File: src/rtl/sm83_dma_arb_if.sv
// -----------------------------------------------------------------------------
// sm83_dma_arb_if
// Bundles the bus signals around the SM83 OAM DMA arbiter: the CPU-side
// request/response, the shared ROM/WRAM bus, the OAM write port and the
// DMA busy flag.
//
// Signals:
//   cpu_addr/cpu_wdata/cpu_wen : CPU access request (read when cpu_wen=0)
//   cpu_rdata                  : read data returned to the CPU, same cycle
//   mem_addr/mem_wdata/mem_wen : shared ROM/WRAM bus driven by the arbiter
//   mem_rdata                  : shared-bus read data, combinational
//   oam_addr/oam_wdata/oam_wen : OAM write port
//   dma_active                 : high while a transfer is in progress
//
// Modports:
//   master : the arbiter, which owns the shared bus and the OAM port
//   slave  : the surrounding CPU / memory / OAM environment
// -----------------------------------------------------------------------------
interface sm83_dma_arb_if;
   logic [15:0] cpu_addr;
   logic [7:0]  cpu_wdata;
   logic        cpu_wen;
   logic [7:0]  cpu_rdata;
   logic [15:0] mem_addr;
   logic [7:0]  mem_wdata;
   logic        mem_wen;
   logic [7:0]  mem_rdata;
   logic [7:0]  oam_addr;
   logic [7:0]  oam_wdata;
   logic        oam_wen;
   logic        dma_active;

   modport master (
      input  cpu_addr, cpu_wdata, cpu_wen, mem_rdata,
      output cpu_rdata, mem_addr, mem_wdata, mem_wen,
      output oam_addr, oam_wdata, oam_wen, dma_active
   );

   modport slave (
      output cpu_addr, cpu_wdata, cpu_wen, mem_rdata,
      input  cpu_rdata, mem_addr, mem_wdata, mem_wen,
      input  oam_addr, oam_wdata, oam_wen, dma_active
   );
endinterface

File: src/rtl/sm83_dma_arb.sv
// -----------------------------------------------------------------------------
// sm83_dma_arb
// OAM DMA engine and CPU/DMA arbiter for the shared ROM/WRAM bus.
// A CPU write to DMA_REG_ADDR latches a source page and starts a transfer
// of DMA_LEN bytes from {page, 8'h00} into OAM. While a transfer runs the
// CPU is locked off the shared bus: reads return 8'hFF and writes are
// dropped. The DMA register itself stays readable at all times.
//
// Ports:
//   clk  : sole clock, rising edge
//   rst  : synchronous active-high reset
//   bus  : sm83_dma_arb_if.master (CPU, shared memory, OAM, dma_active)
// -----------------------------------------------------------------------------
module sm83_dma_arb #(
   parameter logic [15:0] DMA_REG_ADDR = 16'hFF46,
   parameter int          DMA_LEN      = 160
) (
   input  logic             clk,
   input  logic             rst,
   sm83_dma_arb_if.master   bus
);

   typedef enum logic [1:0] {
      IDLE  = 2'd0,
      START = 2'd1,
      COPY  = 2'd2,
      DRAIN = 2'd3
   } state_t;

   localparam logic [7:0] LAST_IDX = 8'(DMA_LEN - 1);

   state_t     state;
   state_t     state_next;
   logic [7:0] page_q;
   logic [7:0] idx;
   logic [7:0] data_q;
   logic [7:0] idx_q;
   logic       wr_pend;

   logic       reg_hit;
   logic       trigger;
   logic [7:0] eff_page;

   assign reg_hit = (bus.cpu_addr == DMA_REG_ADDR);
   assign trigger = reg_hit && bus.cpu_wen;

   // Pages E0..FF are the echo of C0..DF, so source from the real WRAM page.
   assign eff_page = (page_q >= 8'hE0) ? (page_q - 8'h20) : page_q;

   // State, source page and the one-stage read-to-write pipeline.
   // A trigger clears wr_pend so the read performed in the trigger cycle is
   // discarded; a write already pending (wr_pend=1 now) still completes this
   // cycle because oam_wen is driven straight from the register.
   always_ff @(posedge clk) begin
      if (rst) begin
         state   <= IDLE;
         page_q  <= 8'h00;
         idx     <= 8'h00;
         data_q  <= 8'h00;
         idx_q   <= 8'h00;
         wr_pend <= 1'b0;
      end else begin
         state <= state_next;
         if (trigger) begin
            page_q  <= bus.cpu_wdata;
            idx     <= 8'h00;
            wr_pend <= 1'b0;
         end else if (state == COPY) begin
            data_q  <= bus.mem_rdata;
            idx_q   <= idx;
            idx     <= idx + 8'd1;
            wr_pend <= 1'b1;
         end else begin
            wr_pend <= 1'b0;
         end
      end
   end

   // Next-state logic; a register write restarts from any state.
   always_comb begin
      state_next = state;
      case (state)
         IDLE:    state_next = IDLE;
         START:   state_next = COPY;
         COPY:    state_next = (idx == LAST_IDX) ? DRAIN : COPY;
         DRAIN:   state_next = IDLE;
         default: state_next = IDLE;
      endcase
      if (trigger) begin
         state_next = START;
      end
   end

   // Bus steering: the CPU owns the shared bus only in IDLE, and a write to
   // the DMA register never leaks onto it.
   always_comb begin
      bus.mem_addr  = 16'h0000;
      bus.mem_wdata = 8'h00;
      bus.mem_wen   = 1'b0;
      case (state)
         IDLE: begin
            bus.mem_addr  = bus.cpu_addr;
            bus.mem_wdata = bus.cpu_wdata;
            bus.mem_wen   = bus.cpu_wen && !reg_hit;
         end
         COPY: begin
            bus.mem_addr = {eff_page, idx};
         end
         default: begin
            bus.mem_addr = 16'h0000;
         end
      endcase
   end

   // CPU read data: register always visible, bus locked out while busy.
   always_comb begin
      bus.cpu_rdata = bus.mem_rdata;
      if (reg_hit) begin
         bus.cpu_rdata = page_q;
      end else if (state != IDLE) begin
         bus.cpu_rdata = 8'hFF;
      end
   end

   assign bus.oam_wen    = wr_pend;
   assign bus.oam_addr   = idx_q;
   assign bus.oam_wdata  = data_q;
   assign bus.dma_active = (state != IDLE);

endmodule

File: src/flat_wrapper.sv
// flat-port wrapper written by rule: the top's interface ports become plain ports
module sm83_dma_arb_flat 
#(
   parameter logic [15:0] DMA_REG_ADDR = 16'hFF46,
   parameter int          DMA_LEN      = 160
)
  (clk, rst, bus_cpu_addr, bus_cpu_wdata, bus_cpu_wen, bus_mem_rdata, bus_cpu_rdata, bus_mem_addr, bus_mem_wdata, bus_mem_wen, bus_oam_addr, bus_oam_wdata, bus_oam_wen, bus_dma_active);
  sm83_dma_arb_if bus_i ();
  input  logic clk;
  input  logic rst;
  input wire logic [$bits(bus_i.cpu_addr)-1:0] bus_cpu_addr;
  input wire logic [$bits(bus_i.cpu_wdata)-1:0] bus_cpu_wdata;
  input wire logic [$bits(bus_i.cpu_wen)-1:0] bus_cpu_wen;
  input wire logic [$bits(bus_i.mem_rdata)-1:0] bus_mem_rdata;
  output wire logic [$bits(bus_i.cpu_rdata)-1:0] bus_cpu_rdata;
  output wire logic [$bits(bus_i.mem_addr)-1:0] bus_mem_addr;
  output wire logic [$bits(bus_i.mem_wdata)-1:0] bus_mem_wdata;
  output wire logic [$bits(bus_i.mem_wen)-1:0] bus_mem_wen;
  output wire logic [$bits(bus_i.oam_addr)-1:0] bus_oam_addr;
  output wire logic [$bits(bus_i.oam_wdata)-1:0] bus_oam_wdata;
  output wire logic [$bits(bus_i.oam_wen)-1:0] bus_oam_wen;
  output wire logic [$bits(bus_i.dma_active)-1:0] bus_dma_active;
  assign bus_i.cpu_addr = bus_cpu_addr;
  assign bus_i.cpu_wdata = bus_cpu_wdata;
  assign bus_i.cpu_wen = bus_cpu_wen;
  assign bus_i.mem_rdata = bus_mem_rdata;
  assign bus_cpu_rdata = bus_i.cpu_rdata;
  assign bus_mem_addr = bus_i.mem_addr;
  assign bus_mem_wdata = bus_i.mem_wdata;
  assign bus_mem_wen = bus_i.mem_wen;
  assign bus_oam_addr = bus_i.oam_addr;
  assign bus_oam_wdata = bus_i.oam_wdata;
  assign bus_oam_wen = bus_i.oam_wen;
  assign bus_dma_active = bus_i.dma_active;
  sm83_dma_arb #(.DMA_REG_ADDR(DMA_REG_ADDR), .DMA_LEN(DMA_LEN)) u_core (.clk(clk), .rst(rst), .bus(bus_i));
endmodule
File: config.mk
export PLATFORM = ihp-sg13g2
export DESIGN_NAME = sm83_dma_arb_flat
export DESIGN_NICKNAME = d
export VERILOG_FILES = /design/src/rtl/sm83_dma_arb_if.sv /design/src/rtl/sm83_dma_arb.sv /design/src/flat_wrapper.sv
export SDC_FILE = /design/constraint.sdc
export NUM_CORES = 1
export LEC_CHECK = 0
export BUFFER_PORTS_ARGS = -buffer_cell sg13g2_buf_2
export CAP_MARGIN = 20
export CORE_ASPECT_RATIO = 2
export CORE_MARGIN = 22
export CORE_UTILIZATION = 49
export CTS_CLUSTER_SIZE = 4
export DETAILED_ROUTE_END_ITERATION = 7
export PLACE_DENSITY = 0.78
export SYNTH_ARGS = -nofsm -noshare
export SYNTH_HDL_FRONTEND = slang
export SYNTH_SLANG_ARGS = --single-unit
export TNS_END_PERCENT = 5
File: constraint.sdc
create_clock -name clk -period 0.9 [get_ports clk]
set_input_delay 0.18 -clock clk [delete_from_list [all_inputs] [get_ports clk]]
set_output_delay 0.18 -clock clk [all_outputs]
set_load 0.01 [all_outputs]
==> results of run 1 <==
==> repair_timing <==
| item | in CTS | in global routing |
|---|---|---|
| setup endpoints to repair | 69 | 69 |
| gates cloned | 0 | 0 |
| gates resized for setup | 33 | 31 |
| pin swaps | 32 | 5 |
| hold buffers | 0 | 0 |
| setup buffers | 3 | 1 |
==> metal layers <==
metal / wire, um / GRT usage [%] / vias to the layer above
Metal4: 1390 / 0.705 / 0
Metal3: 5150 / 11.9 / 204
Metal1: - / - / 1651
Metal5: 0 / 0 / -
Metal2: 7940 / 25.8 / 1555
==> metrics by stage <==
| step | total power, mW | hold slack [ns] | TNS [ns] | util, % | setup WS [ns] |
|---|---|---|---|---|---|
| global placement | 2.47 | 0.337 | -13.40 | 68.0 | -0.344 |
| finish | 3.72 | 0.276 | -8.62 | 76.0 | -0.215 |
| floorplan | 2.27 | 0.311 | -1.98 | - | -0.0679 |
| global route | 3.84 | 0.268 | -11.29 | 76.0 | -0.267 |
| CTS | 3.71 | 0.267 | -7.43 | 74.0 | -0.210 |
| detailed placement | 2.48 | 0.345 | -16.36 | 68.1 | -0.417 |
==> cell type report <==
| class | instances | area [um2] |
|---|---|---|
| Inverter | 17 | 94.3 |
| Timing Repair Buffer | 195 | 2260 |
| Sequential cell | 35 | 1720 |
| Clock inverter | 5 | 27.2 |
| Clock buffer | 9 | 212 |
| Fill cell | 428 | 2360 |
| Tie cell | 35 | 254 |
| Multi-Input combinational cell | 272 | 2940 |
==> where the power goes <==
part	switching [mW]	total, mW	internal [mW]
registers	0.00000374	2.11	2.11
logic	0.198	0.394	0.195
clock network	0.475	1.22	0.750
==> cells by family after synthesis <==
kind of cell,Yosys count,share of synthesized area [%]
other cells,1,0.148
compound gates,49,9.06
mux,16,5.92
simple gates,198,38.1
xor+xnor,9,2.66
buf+inv,54,9.17
flops,35,34.9
==> registers in the layout, summed over array words and instances (netlist names) <==
signal	cells
u_core.bus.oam_addr	8
u_core.state	2
u_core.page_q	8
u_core.bus.oam_wen	1
u_core.idx	8
u_core.bus.oam_wdata	8
==> tightest hold or removal path: cells and delay by family <==
| family | cells | cell delay (ns) |
|---|---|---|
| buffers and inverters | 1 | 0.06 |
| multiplexers | 1 | 0.10 |
| AND/OR/NAND/NOR | 1 | 0.07 |
==> final timing paths <==
path	to
setup / recovery	bus_cpu_rdata[2]
hold / removal	u_core.page_q[0]
setup reg to reg	u_core.idx[5]
hold reg to reg	u_core.idx[7]
==> cells in the final DEF, fill, tap and decap left out, types with 6 or more instances in the layout <==
cell | Yosys | layout
nand2_2 | 1 | 10
nor2b_1 | 35 | 32
mux2_1 | 16 | 16
nand2_1 | 41 | 32
o21ai_1 | 16 | 16
xnor2_1 | 9 | 9
nor3_2 | 0 | 6
inv_1 | 17 | 21
tiehi | 1 | 35
nand3_1 | 19 | 19
a21oi_2 | 0 | 9
nor4_1 | 17 | 11
and2_1 | 8 | 8
nor3_1 | 28 | 22
nor4_2 | 1 | 7
buf_1 | 24 | 62
buf_2 | 6 | 89
nand2b_1 | 17 | 17
dfrbpq_1 | 35 | 32
buf_4 | 4 | 14
buf_8 | 3 | 35
a21oi_1 | 33 | 24
or4_1 | 16 | 16
==> key figures, run 1 <==
Floorplan
  – Core Box Area: approximately 0.01 mm2
  – IO Pins: 86
  – Area of the die: 0.0213 mm2
  – DIE WIDTH: ~110 um
  – Initial Util: 49.7%
  – Tapcells: 0
  – Std cell rows: 37
  – Vert. Die Dim: 186 um

Worst hold path
  – WHS Path Cells: 3
  – Hold path start: bus_cpu_wdata[0]
  – Min-delay worst type: in -> reg

Power and ir drop
  – Lkg Pwr: about 210 nW
  – PD cells: roughly 500 mW/mm2
  – Peak VDD IR: between 0.005 and 0.006 V

Logic synthesis
  – Mapped Area: ~0.0049 mm2
  – Synth Flop Type: dfrbpq_1
  – Most common cell in the synthesized netlist: nand2_1
  – Synth area leader: dfrbpq_1
  – Yosys reg bits: 35
  – Syn Inst Count: between 300 and 400
  – Register area share after synthesis: 34.9%
  – Area contributors post-synth: dfrbpq_1, nor2b_1, a21oi_1
  – Yosys cell types: 27
  – Ys Warns: 1
  – Avg Synthesized Cell Area: around 14 um2
  – Synth top area share: 34.9%
  – Commonest cells in the synthesized netlist: nand2_1, dfrbpq_1, nor2b_1, a21oi_1, nor3_1

Global route
  – Largest net degree at the start of global routing: 9
  – Vias in the first global route: 3,131
  – Global route overflow: 0
  – Gr usage total: a little under a tenth
  – First-pass GRT wire length: ~21 mm
  – Initial antenna violation count: 0

STA
  – Tcrit/Tclk final: 124%
  – Slew margin rel.: about 93%
  – RSZ-0062 raised after global routing: true
  – Final min period: around 1.1 ns
  – Final worst clock skew: around 0.0035 ns
  – Hold Fails Final Rpt: 0
  – Final setup fails: about 70
  – Max Slew Vio Count: 0
  – Worst Max-Slew Pin Slew: about 0.18 ns
  – Pins over their fanout limit: 0
  – Fmax: roughly 900 MHz
  – Final worst slack: -0.215 ns

CTS
  – CTS Sinks: 35
  – CTS clk-pin slew, worst paths: 0.03 ns
  – CTS root buf: buf_8
  – CTS tree: built
  – Buffer depth of the longest clock path: 2
  – H-Tree Level Count: 3
  – Total CTS buffers: 9
  – Clock Latency Late Sink: between 0.15 and 0.2 ns

Layout
  – Area grow syn2layout: 53.0%
  – Ant. Diodes: 0
  – Share of cells above drive strength 1: 32.4%
  – Nets: 600
  – Fin cells: 568
  – Design area: 0.00750 mm2

Detailed routing
  – Residual DRC: 0
  – Initial DRC Count: around 330
  – Post-route antenna net violation count: 0
  – Drt pass-1 iters: 4
  – Final WL: ~14 mm
  – Avg WL per Cell: 25.5 um
  – Avg Vias per Cell: 6.00
  – Vias: about 3,400

Placed design
  – RD Place Congestion: 0.586
  – Placed insts: 550
  – Dpl hpwl: approximately 11 mm
  – DP Area: about 0.0067 mm2
  – Port Buffers: 85

Worst setup path
  – CP required: approximately 0.7 ns
  – Critical Path, Cell by Cell: buf_2, nor2_1, and4_1, nand2_2, buf_8, mux2_1, buf_2
  – CP startpoint kind: input pin
  – Max incr delay on CP: roughly 0.20 ns
  – Worst setup startpoint: bus_cpu_addr[5]
  – R2r worst-path depth: 7
  – Reg2reg start: u_core.state[1]
  – Cell mode on critical path: buf_2
  – Delay-heaviest family, CP: simple AND/OR/NAND/NOR gates
  – CP max FO: 7
  – Critical path type: in -> out
  – Levels on crit path: 7
  – Crit path buf inv count: 3
  – Slowest CP cell: and4_1
  – Crit. End Element: output port
  – Flop-to-flop setup slack: -0.14 ns
  – Critical path data arrival time: roughly 0.94 ns

Run
  – Max cap viols: 0

Run status
  – Outcome: finished with violations
  – Failing checks: setup timing
Note: power is estimated with default switching activity, not from simulation.
==> run 2, diff against run 1 <==
- ABC_AREA: not set -> 1
- CORE_UTILIZATION: 49 -> 46
- PLACE_DENSITY: 0.78 -> 0.77
==> run 2 against run 1 <==
The run still ends with setup timing unresolved. Wire length shrank 34%. Critical path depth shrank 2. Worst setup slack lost 0.063 ns. Total power shrank 16%. Die area shrank 13%. Synthesized cell count shrank 23%. Final cell count shrank 19%. Register-to-register slack is essentially flat. Count of clock-buffer cells in the layout is the same. Fmax shrank 5.3%. Final area shrank 26%. Critical path type is now reg -> out.
==> key figures, run 2 <==
Run status
  – Outcome: finished with violations
  – Failing checks: setup timing

Power and ir drop
  – Peak VDD IR: 0.00618 V (+8.5%)
  – PD cells: 562 mW/mm2 (+13%)
  – Lkg Pwr: 174 nW (-18%)

Global route
  – Initial antenna violation count: 0 (unchanged)
  – Global route overflow: 0 (unchanged)
  – Largest net degree at the start of global routing: 9 (unchanged)
  – First-pass GRT wire length: 13.9 mm (-33%)
  – Gr usage total: 7.51% (-1.7 points)
  – Vias in the first global route: 2,057 (-34%)

STA
  – Fmax: 849 MHz (-5.3%)
  – Final setup fails: 57 (-17%)
  – Final min period: 1.18 ns (+0.0629 ns)
  – Pins over their fanout limit: 0 (unchanged)
  – Final worst clock skew: 0.00420 ns (+0.000702 ns)
  – Hold Fails Final Rpt: 0 (unchanged)
  – Tcrit/Tclk final: 131% (+7.0 points)
  – Slew margin rel.: 93.0% (+0.33 points)
  – Max Slew Vio Count: 0 (unchanged)
  – Worst Max-Slew Pin Slew: 0.176 ns (-0.00832 ns)
  – RSZ-0062 raised after global routing: true
  – Final worst slack: -0.278 ns (-0.0629 ns)

Placed design
  – Dpl hpwl: 7.83 mm (-28%)
  – Dpl ws: -0.227 ns (+0.190 ns)
  – DP Area: 0.00524 mm2 (-22%)
  – RD Place Congestion: 0.568 (-3.0%)
  – Port Buffers: 85 (unchanged)

Detailed routing
  – WL Metal2: 5.54 mm (-30%)
  – Metal3 wire length: 3.49 mm (-32%)
  – Initial DRC Count: 155 (-52%)
  – Drt pass-1 iters: 4 (unchanged)
  – Avg Vias per Cell: 4.76 (-21%)
  – Post-route antenna net violation count: 0 (unchanged)
  – Vias: 2,181 (-36%)
  – Length of routed Metal4 wiring: 454 um (-67%)
  – Avg WL per Cell: 20.7 um (-19%)
  – Final WL: 9.48 mm (-34%)
  – Residual DRC: 0 (unchanged)

Worst setup path
  – Critical Path Sink: bus_mem_addr[4]
  – CP startpoint kind: flop
  – Reg2reg start: u_core.state[1]
  – Critical Path, Cell by Cell: nor2b_2, inv_4, buf_2, o21ai_1, buf_2
  – Flop-to-flop setup slack: -0.15 ns (about the same)
  – Critical path data arrival time: 1.00 ns (+0.06 ns)
  – CP max FO: 5 (-2)
  – Crit. End Element: output port
  – Cell mode on critical path: buf_2
  – RR Endpoint: u_core.idx[5]
  – Slowest CP cell: dfrbpq_2
  – Max incr delay on CP: 0.20 ns (about the same)
  – Critical path type: reg -> out
  – R2r worst-path depth: 8 (+1)
  – Worst setup startpoint: u_core.state[1]
  – CP required: 0.72 ns (about the same)

Floorplan
  – DIE WIDTH: 108 um (-6.0%)
  – Vert. Die Dim: 172 um (-7.4%)
  – IO Pins: 86 (unchanged)
  – Initial Util: 47.5% (-2.2 points)
  – Std cell rows: 33 (-11%)
  – Area of the die: 0.0185 mm2 (-13%)
  – Tapcells: 0 (unchanged)
  – Core Box Area: 0.00790 mm2 (-20%)

Logic synthesis
  – Area contributors post-synth: dfrbpq_1, nand2_1, o21ai_1
  – Synth Flop Type: dfrbpq_1
  – Yosys cell types: 27 (unchanged)
  – Yosys reg bits: 35 (unchanged)
  – Register area share after synthesis: 45.7% (+11 points)
  – Synth area leader: dfrbpq_1
  – Mapped Area: 0.00376 mm2 (-23%)
  – Syn Inst Count: 277 (-23%)
  – Ys Warns: 1 (unchanged)
  – Most common cell in the synthesized netlist: nand2_1
  – Avg Synthesized Cell Area: 13.6 um2 (about the same)
  – Commonest cells in the synthesized netlist: nand2_1, dfrbpq_1, nor2_1, inv_1, o21ai_1
  – Synth top area share: 45.7% (+11 points)

Layout
  – Share of cells above drive strength 1: 34.1% (+1.7 points)
  – Ant. Diodes: 0 (unchanged)
  – Fillers: 434 (+1.4%)
  – Commonest cells after routing, fill and taps aside: buf_2, nand2_1, tiehi
  – Most common library cell in the layout ignoring fill and taps: buf_2
  – Area grow syn2layout: 47.6%
  – Design area: 0.00554 mm2 (-26%)
  – Nets: 490 (-18%)

Worst hold path
  – Hold path start: bus_cpu_wdata[0]
  – Min-delay worst type: in -> reg

CTS
  – Buffer depth of the longest clock path: 2 (unchanged)
  – Total CTS buffers: 9 (unchanged)
  – CTS root buf: buf_4
  – H-Tree Level Count: 3 (unchanged)
  – CTS clk-pin slew, worst paths: 0.04 ns (about the same)
  – CTS Sinks: 35 (unchanged)
  – CTS tree: built
  – Clock Latency Late Sink: 0.23 ns (+0.06 ns)

Run
  – Max cap viols: 0 (unchanged)
[run 2: final cells by class]
type                    count  area (um2)  area share (%)
multi-input cells         195        1790            32.4
inverters                  34         216            3.90
clock buffers               9         131            2.36
repair buffers            145        1400            25.3
tie cells                  35         254            4.58
clock inverters             5        27.2           0.491
flip-flops and latches     35        1720            31.0
[run 2: worst min path at each step]
stage,end,slack (ns),depth (start not counted)
6_report,u_core.page_q[0],0.14,3
5_1_grt,u_core.page_q[4],0.13,3
4_1_cts,u_core.page_q[0],0.13,3
3_5_place_dp,u_core.bus.oam_addr[7],0.29,2
3_3_place_gp,u_core.bus.oam_addr[6],0.28,2
2_1_floorplan,u_core.bus.oam_addr[6],0.27,2
[run 2: cells by family (layout without fill, tap and decap cells)]
logic type             count (synthesis)  after routing  share of synthesized area [%]
AO/OA/AOI/OAI                         35             35                           8.74
XOR/XNOR                               5              5                           1.93
AND/OR/NAND/NOR                      155            155                           35.3
buffers and inverters                 46            193                           8.21
other                                  1             35                          0.193
flip-flops                            35             35                           45.7
[run 2: per-layer routing]
metal | vias to the layer above | track usage, % | share of wire, %
Metal1 | 1224 | - | -
Metal2 | 898 | 22.3 | 58
Metal3 | 59 | 9.27 | 37
Metal4 | 0 | 0 | 4.8
Metal5 | - | 0 | 0
[run 2: per-stage QoR]
stage / power [mW] / util (%) / hold slack (ns) / instances / TNS [ns]
after floorplan: 2.23 / - / 0.272 / 311 / -0.467
after global placement: 2.38 / 66.3 / 0.284 / 442 / -7.81
after detailed placement: 2.39 / 66.3 / 0.294 / 442 / -8.08
after CTS: 3.13 / 69.5 / 0.126 / 456 / -8.05
after global routing: 3.22 / 70.1 / 0.129 / 458 / -14.08
final: 3.12 / 70.1 / 0.138 / 458 / -9.92
[run 2: critical path: cells and delay by family (launching register included)]
family | cells | cell delay [ns]
buffers and inverters | 3 | 0.29
DFF | 1 | 0.20
and+or+nand+nor | 1 | 0.18
AOI/OAI and AO/OA | 1 | 0.10
[run 2: report_power, final]
part	internal, mW	switching, mW
combinational	0.126	0.136
sequential	2.10	0.00000391
clock	0.382	0.373
total	2.61	0.509
[run 2: timing repair]
item,in CTS,in global routing
hold buffers,0,0
endpoints found under the setup margin,47,68
resized for setup,19,12
pin swaps,5,8
setup buffers,0,2
==> run 3, diff against run 2 <==
--- a/config.mk
+++ b/config.mk
@@ -15,2 +15,3 @@
 export DETAILED_ROUTE_END_ITERATION = 7
+export HOLD_SLACK_MARGIN = 0.1
 export PLACE_DENSITY = 0.77
==> constraint.sdc (replaced) <==
create_clock -name clk -period 1 [get_ports clk]
set_input_delay 0.3 -clock clk [delete_from_list [all_inputs] [get_ports clk]]
set_output_delay 0.3 -clock clk [all_outputs]
set_load 0.01 [all_outputs]
==> run 3 against run 2 <==
The flow still finishes with violations (setup timing). Worst hold slack gained 0.13 ns. Global-route usage fell by 0.052 points. Combinational power rose by 7%. Sequential power down 10%. Final area rose by 4.5%. Die area is the same. Count of clock-buffer cells in the layout is the same. Non-clock buffer count stayed put. Critical endpoint is now bus_cpu_rdata[5]. Largest cell class unchanged. Highest routed layer unchanged.
==> key figures, run 3 (same netlist as run 2, synthesis figures left out) <==
Run status
  – Outcome: finished with violations
  – Failing checks: setup timing

Layout
  – Nets: 490 (unchanged)
  – Most common library cell in the layout ignoring fill and taps: buf_2
  – Commonest cells after routing, fill and taps aside: buf_2, buf_1, tiehi
  – Share of cells above drive strength 1: 36.7% (+2.6 points)
  – Finished Core Util: 73.3% (+3.1 points)
  – Fillers: 403 (-7.1%)
  – Area grow syn2layout: 54.2%
  – Ant. Diodes: 0 (unchanged)

CTS
  – CTS Sinks: 35 (unchanged)
  – CTS tree: built
  – CTS clk-pin slew, worst paths: 0.04 ns (about the same)
  – Buffer depth of the longest clock path: 2 (unchanged)
  – Post-CTS Hold Buffers: 0 (unchanged)
  – Total CTS buffers: 9 (unchanged)
  – Clock Latency Late Sink: 0.22 ns (about the same)
  – CTS root buf: buf_4
  – H-Tree Level Count: 3 (unchanged)

Floorplan
  – Area of the die: 0.0185 mm2 (unchanged)
  – Initial Util: 47.5% (unchanged)
  – Std cell rows: 33 (unchanged)
  – Core Box Area: 0.00790 mm2 (unchanged)
  – IO Pins: 86 (unchanged)
  – Vert. Die Dim: 172 um (unchanged)
  – DIE WIDTH: 108 um (unchanged)
  – Tapcells: 0 (unchanged)

Detailed routing
  – Residual DRC: 0 (unchanged)
  – Drt pass-1 iters: 4 (unchanged)
  – Initial DRC Count: 90 (-42%)
  – Metal3 wire length: 3.65 mm (+4.6%)
  – WL Metal2: 5.59 mm (+0.85%)
  – Avg Vias per Cell: 4.88 (+2.5%)
  – Post-route antenna net violation count: 0 (unchanged)
  – Avg WL per Cell: 20.8 um (+0.35%)
  – Vias: 2,236 (+2.5%)
  – Final WL: 9.52 mm (+0.35%)
  – Length of routed Metal4 wiring: 278 um (-39%)

Global route
  – First-pass GRT wire length: 14.1 mm (+1.5%)
  – Gr usage total: 7.45% (-0.052 points)
  – Initial antenna violation count: 0 (unchanged)
  – Global route overflow: 0 (unchanged)
  – Vias in the first global route: 2,211 (+7.5%)
  – Largest net degree at the start of global routing: 9 (unchanged)

STA
  – RSZ-0062 raised after global routing: true
  – Pins over their fanout limit: 0 (unchanged)
  – Fmax: 785 MHz
  – Hold Fails Final Rpt: 0 (unchanged)
  – Tcrit/Tclk final: 127%
  – Final min period: ~1.3 ns
  – Final worst slack: -0.273 ns (+0.00486 ns)
  – Final setup fails: 68 (+19%)
  – Final worst clock skew: 0.00400 ns (-0.000197 ns)
  – Slew margin rel.: 89.3% (-3.7 points)
  – Max Slew Vio Count: 0 (unchanged)
  – Worst Max-Slew Pin Slew: 0.269 ns (+0.0931 ns)

Worst setup path
  – CP max FO: 8 (+3)
  – Critical path data arrival time: 0.97 ns (-0.03 ns)
  – CP required: 0.70 ns (-0.02 ns)
  – Critical path type: in -> out
  – CP startpoint kind: input pin
  – Flop-to-flop setup slack: -0.01 ns (+0.14 ns)
  – Crit. End Element: output port
  – R2r worst-path depth: 5 (-3)
  – RR Endpoint: u_core.idx[7]
  – Reg2reg start: u_core.idx[2]

Run
  – Max cap viols: 0 (unchanged)

Power and ir drop
  – Net Switching: 461 uW (-9.4%)
  – Lkg Pwr: 169 nW (-2.9%)
  – Combinational Power Share: 9.9% (+1.5 points)
  – Power share of the sequential group: 66.4% (-1.0 points)
  – Cell Int Power: 2.38 mW (-8.6%)
  – PD cells: 491 mW/mm2 (-13%)
  – Clk pwr share: 23.6% (-0.6 points)
  – Sw frac: 16.2% (-0.12 points)
  – Peak VDD IR: 0.00377 V (-39%)
  – Final Power: 2.84 mW (-8.8%)

Placed design
  – RD Place Congestion: 0.590 (+3.9%)
  – Port Buffers: 85 (unchanged)
  – Dpl hpwl: 7.72 mm (-1.4%)

Worst hold path
  – Hold Path End: u_core.page_q[7]
  – Min-delay worst type: in -> reg
  – Hold path start: bus_cpu_wdata[7]
  – WHS Path Cells: 3 (unchanged)
==> run 3: changes by cell type in the layout (fill, tap and decap cells not counted), moves of 3 or more <==
| cell | delta |
|---|---|
| buf_8 | +10 |
| inv_2 | +3 |
| buf_2 | -11 |
| nand2_1 | -7 |
| buf_4 | -3 |
| inv_1 | -3 |
| nor2b_2 | +3 |
| nor2b_1 | -3 |
| nand2_2 | +7 |
==> run 3: through the flow <==
| step | cell area (um2) | setup slack [ns] | hold slack, ns | cells | TNS, ns |
|---|---|---|---|---|---|
| after floorplan | 4060 | -0.134 | 0.272 | 311 | -2.26 |
| after global placement | 5240 | -0.280 | 0.289 | 440 | -10.06 |
| after detailed placement | 5240 | -0.301 | 0.293 | 440 | -11.06 |
| after CTS | 5580 | -0.276 | 0.258 | 456 | -7.35 |
| after global routing | 5790 | -0.332 | 0.246 | 458 | -13.37 |
| final | 5790 | -0.273 | 0.268 | 458 | -9.42 |
==> run 3: area by class of cell <==
class | instances | area [um2] | share of cell area, %
Clock inverter | 5 | 27.2 | 0.470
Multi-Input combinational cell | 195 | 1830 | 31.6
Inverter | 34 | 229 | 3.95
Sequential cell | 35 | 1720 | 29.7
Timing Repair Buffer | 145 | 1600 | 27.6
Clock buffer | 9 | 131 | 2.26
Tie cell | 35 | 254 | 4.39
==> run 3: repair_timing <==
item / 4_1_cts / 5_1_grt
pin swaps: 6 / 11
setup endpoints to repair: 63 / 67
gates resized for setup: 29 / 26
gates cloned: 0 / 0
setup buffers: 2 / 2
==> run 3: worst max path at each step <==
stage / end / startpoint / slack [ns]
final: bus_cpu_rdata[5] / bus_cpu_addr[12] / -0.27
after floorplan: bus_cpu_rdata[6] / bus_cpu_addr[15] / -0.13
after CTS: bus_cpu_rdata[5] / bus_cpu_addr[4] / -0.28
after global placement: u_core.idx[7] / bus_cpu_addr[5] / -0.28
after detailed placement: u_core.idx[7] / bus_cpu_addr[7] / -0.30
after global routing: bus_cpu_rdata[2] / bus_cpu_addr[12] / -0.33
==> run 3: layer usage <==
metal | GRT usage (%) | up-vias | share of wire, %
Metal5 | 0 | - | 0
Metal3 | 9.97 | 50 | 38
Metal1 | - | 1223 | -
Metal2 | 21.1 | 963 | 59
Metal4 | 0.0531 | 0 | 2.9
==> run 3: critical path, stage by stage <==
cell and delay, ns:
buf_2 0.06, nand2_2 0.05, inv_2 0.04, nand2_2 0.04, nor2_2 0.08, nand2_2 0.09, buf_8 0.10, o21ai_1 0.10
buf_2 0.11
==> run 3: power groups by stage <==
stage	logic (mW)	clock network, mW	registers, mW
after floorplan	0.0941	0	1.91
after global placement	0.233	0	1.91
after detailed placement	0.238	0	1.91
after CTS	0.250	0.693	1.89
after global routing	0.306	0.754	1.89
final	0.282	0.673	1.89
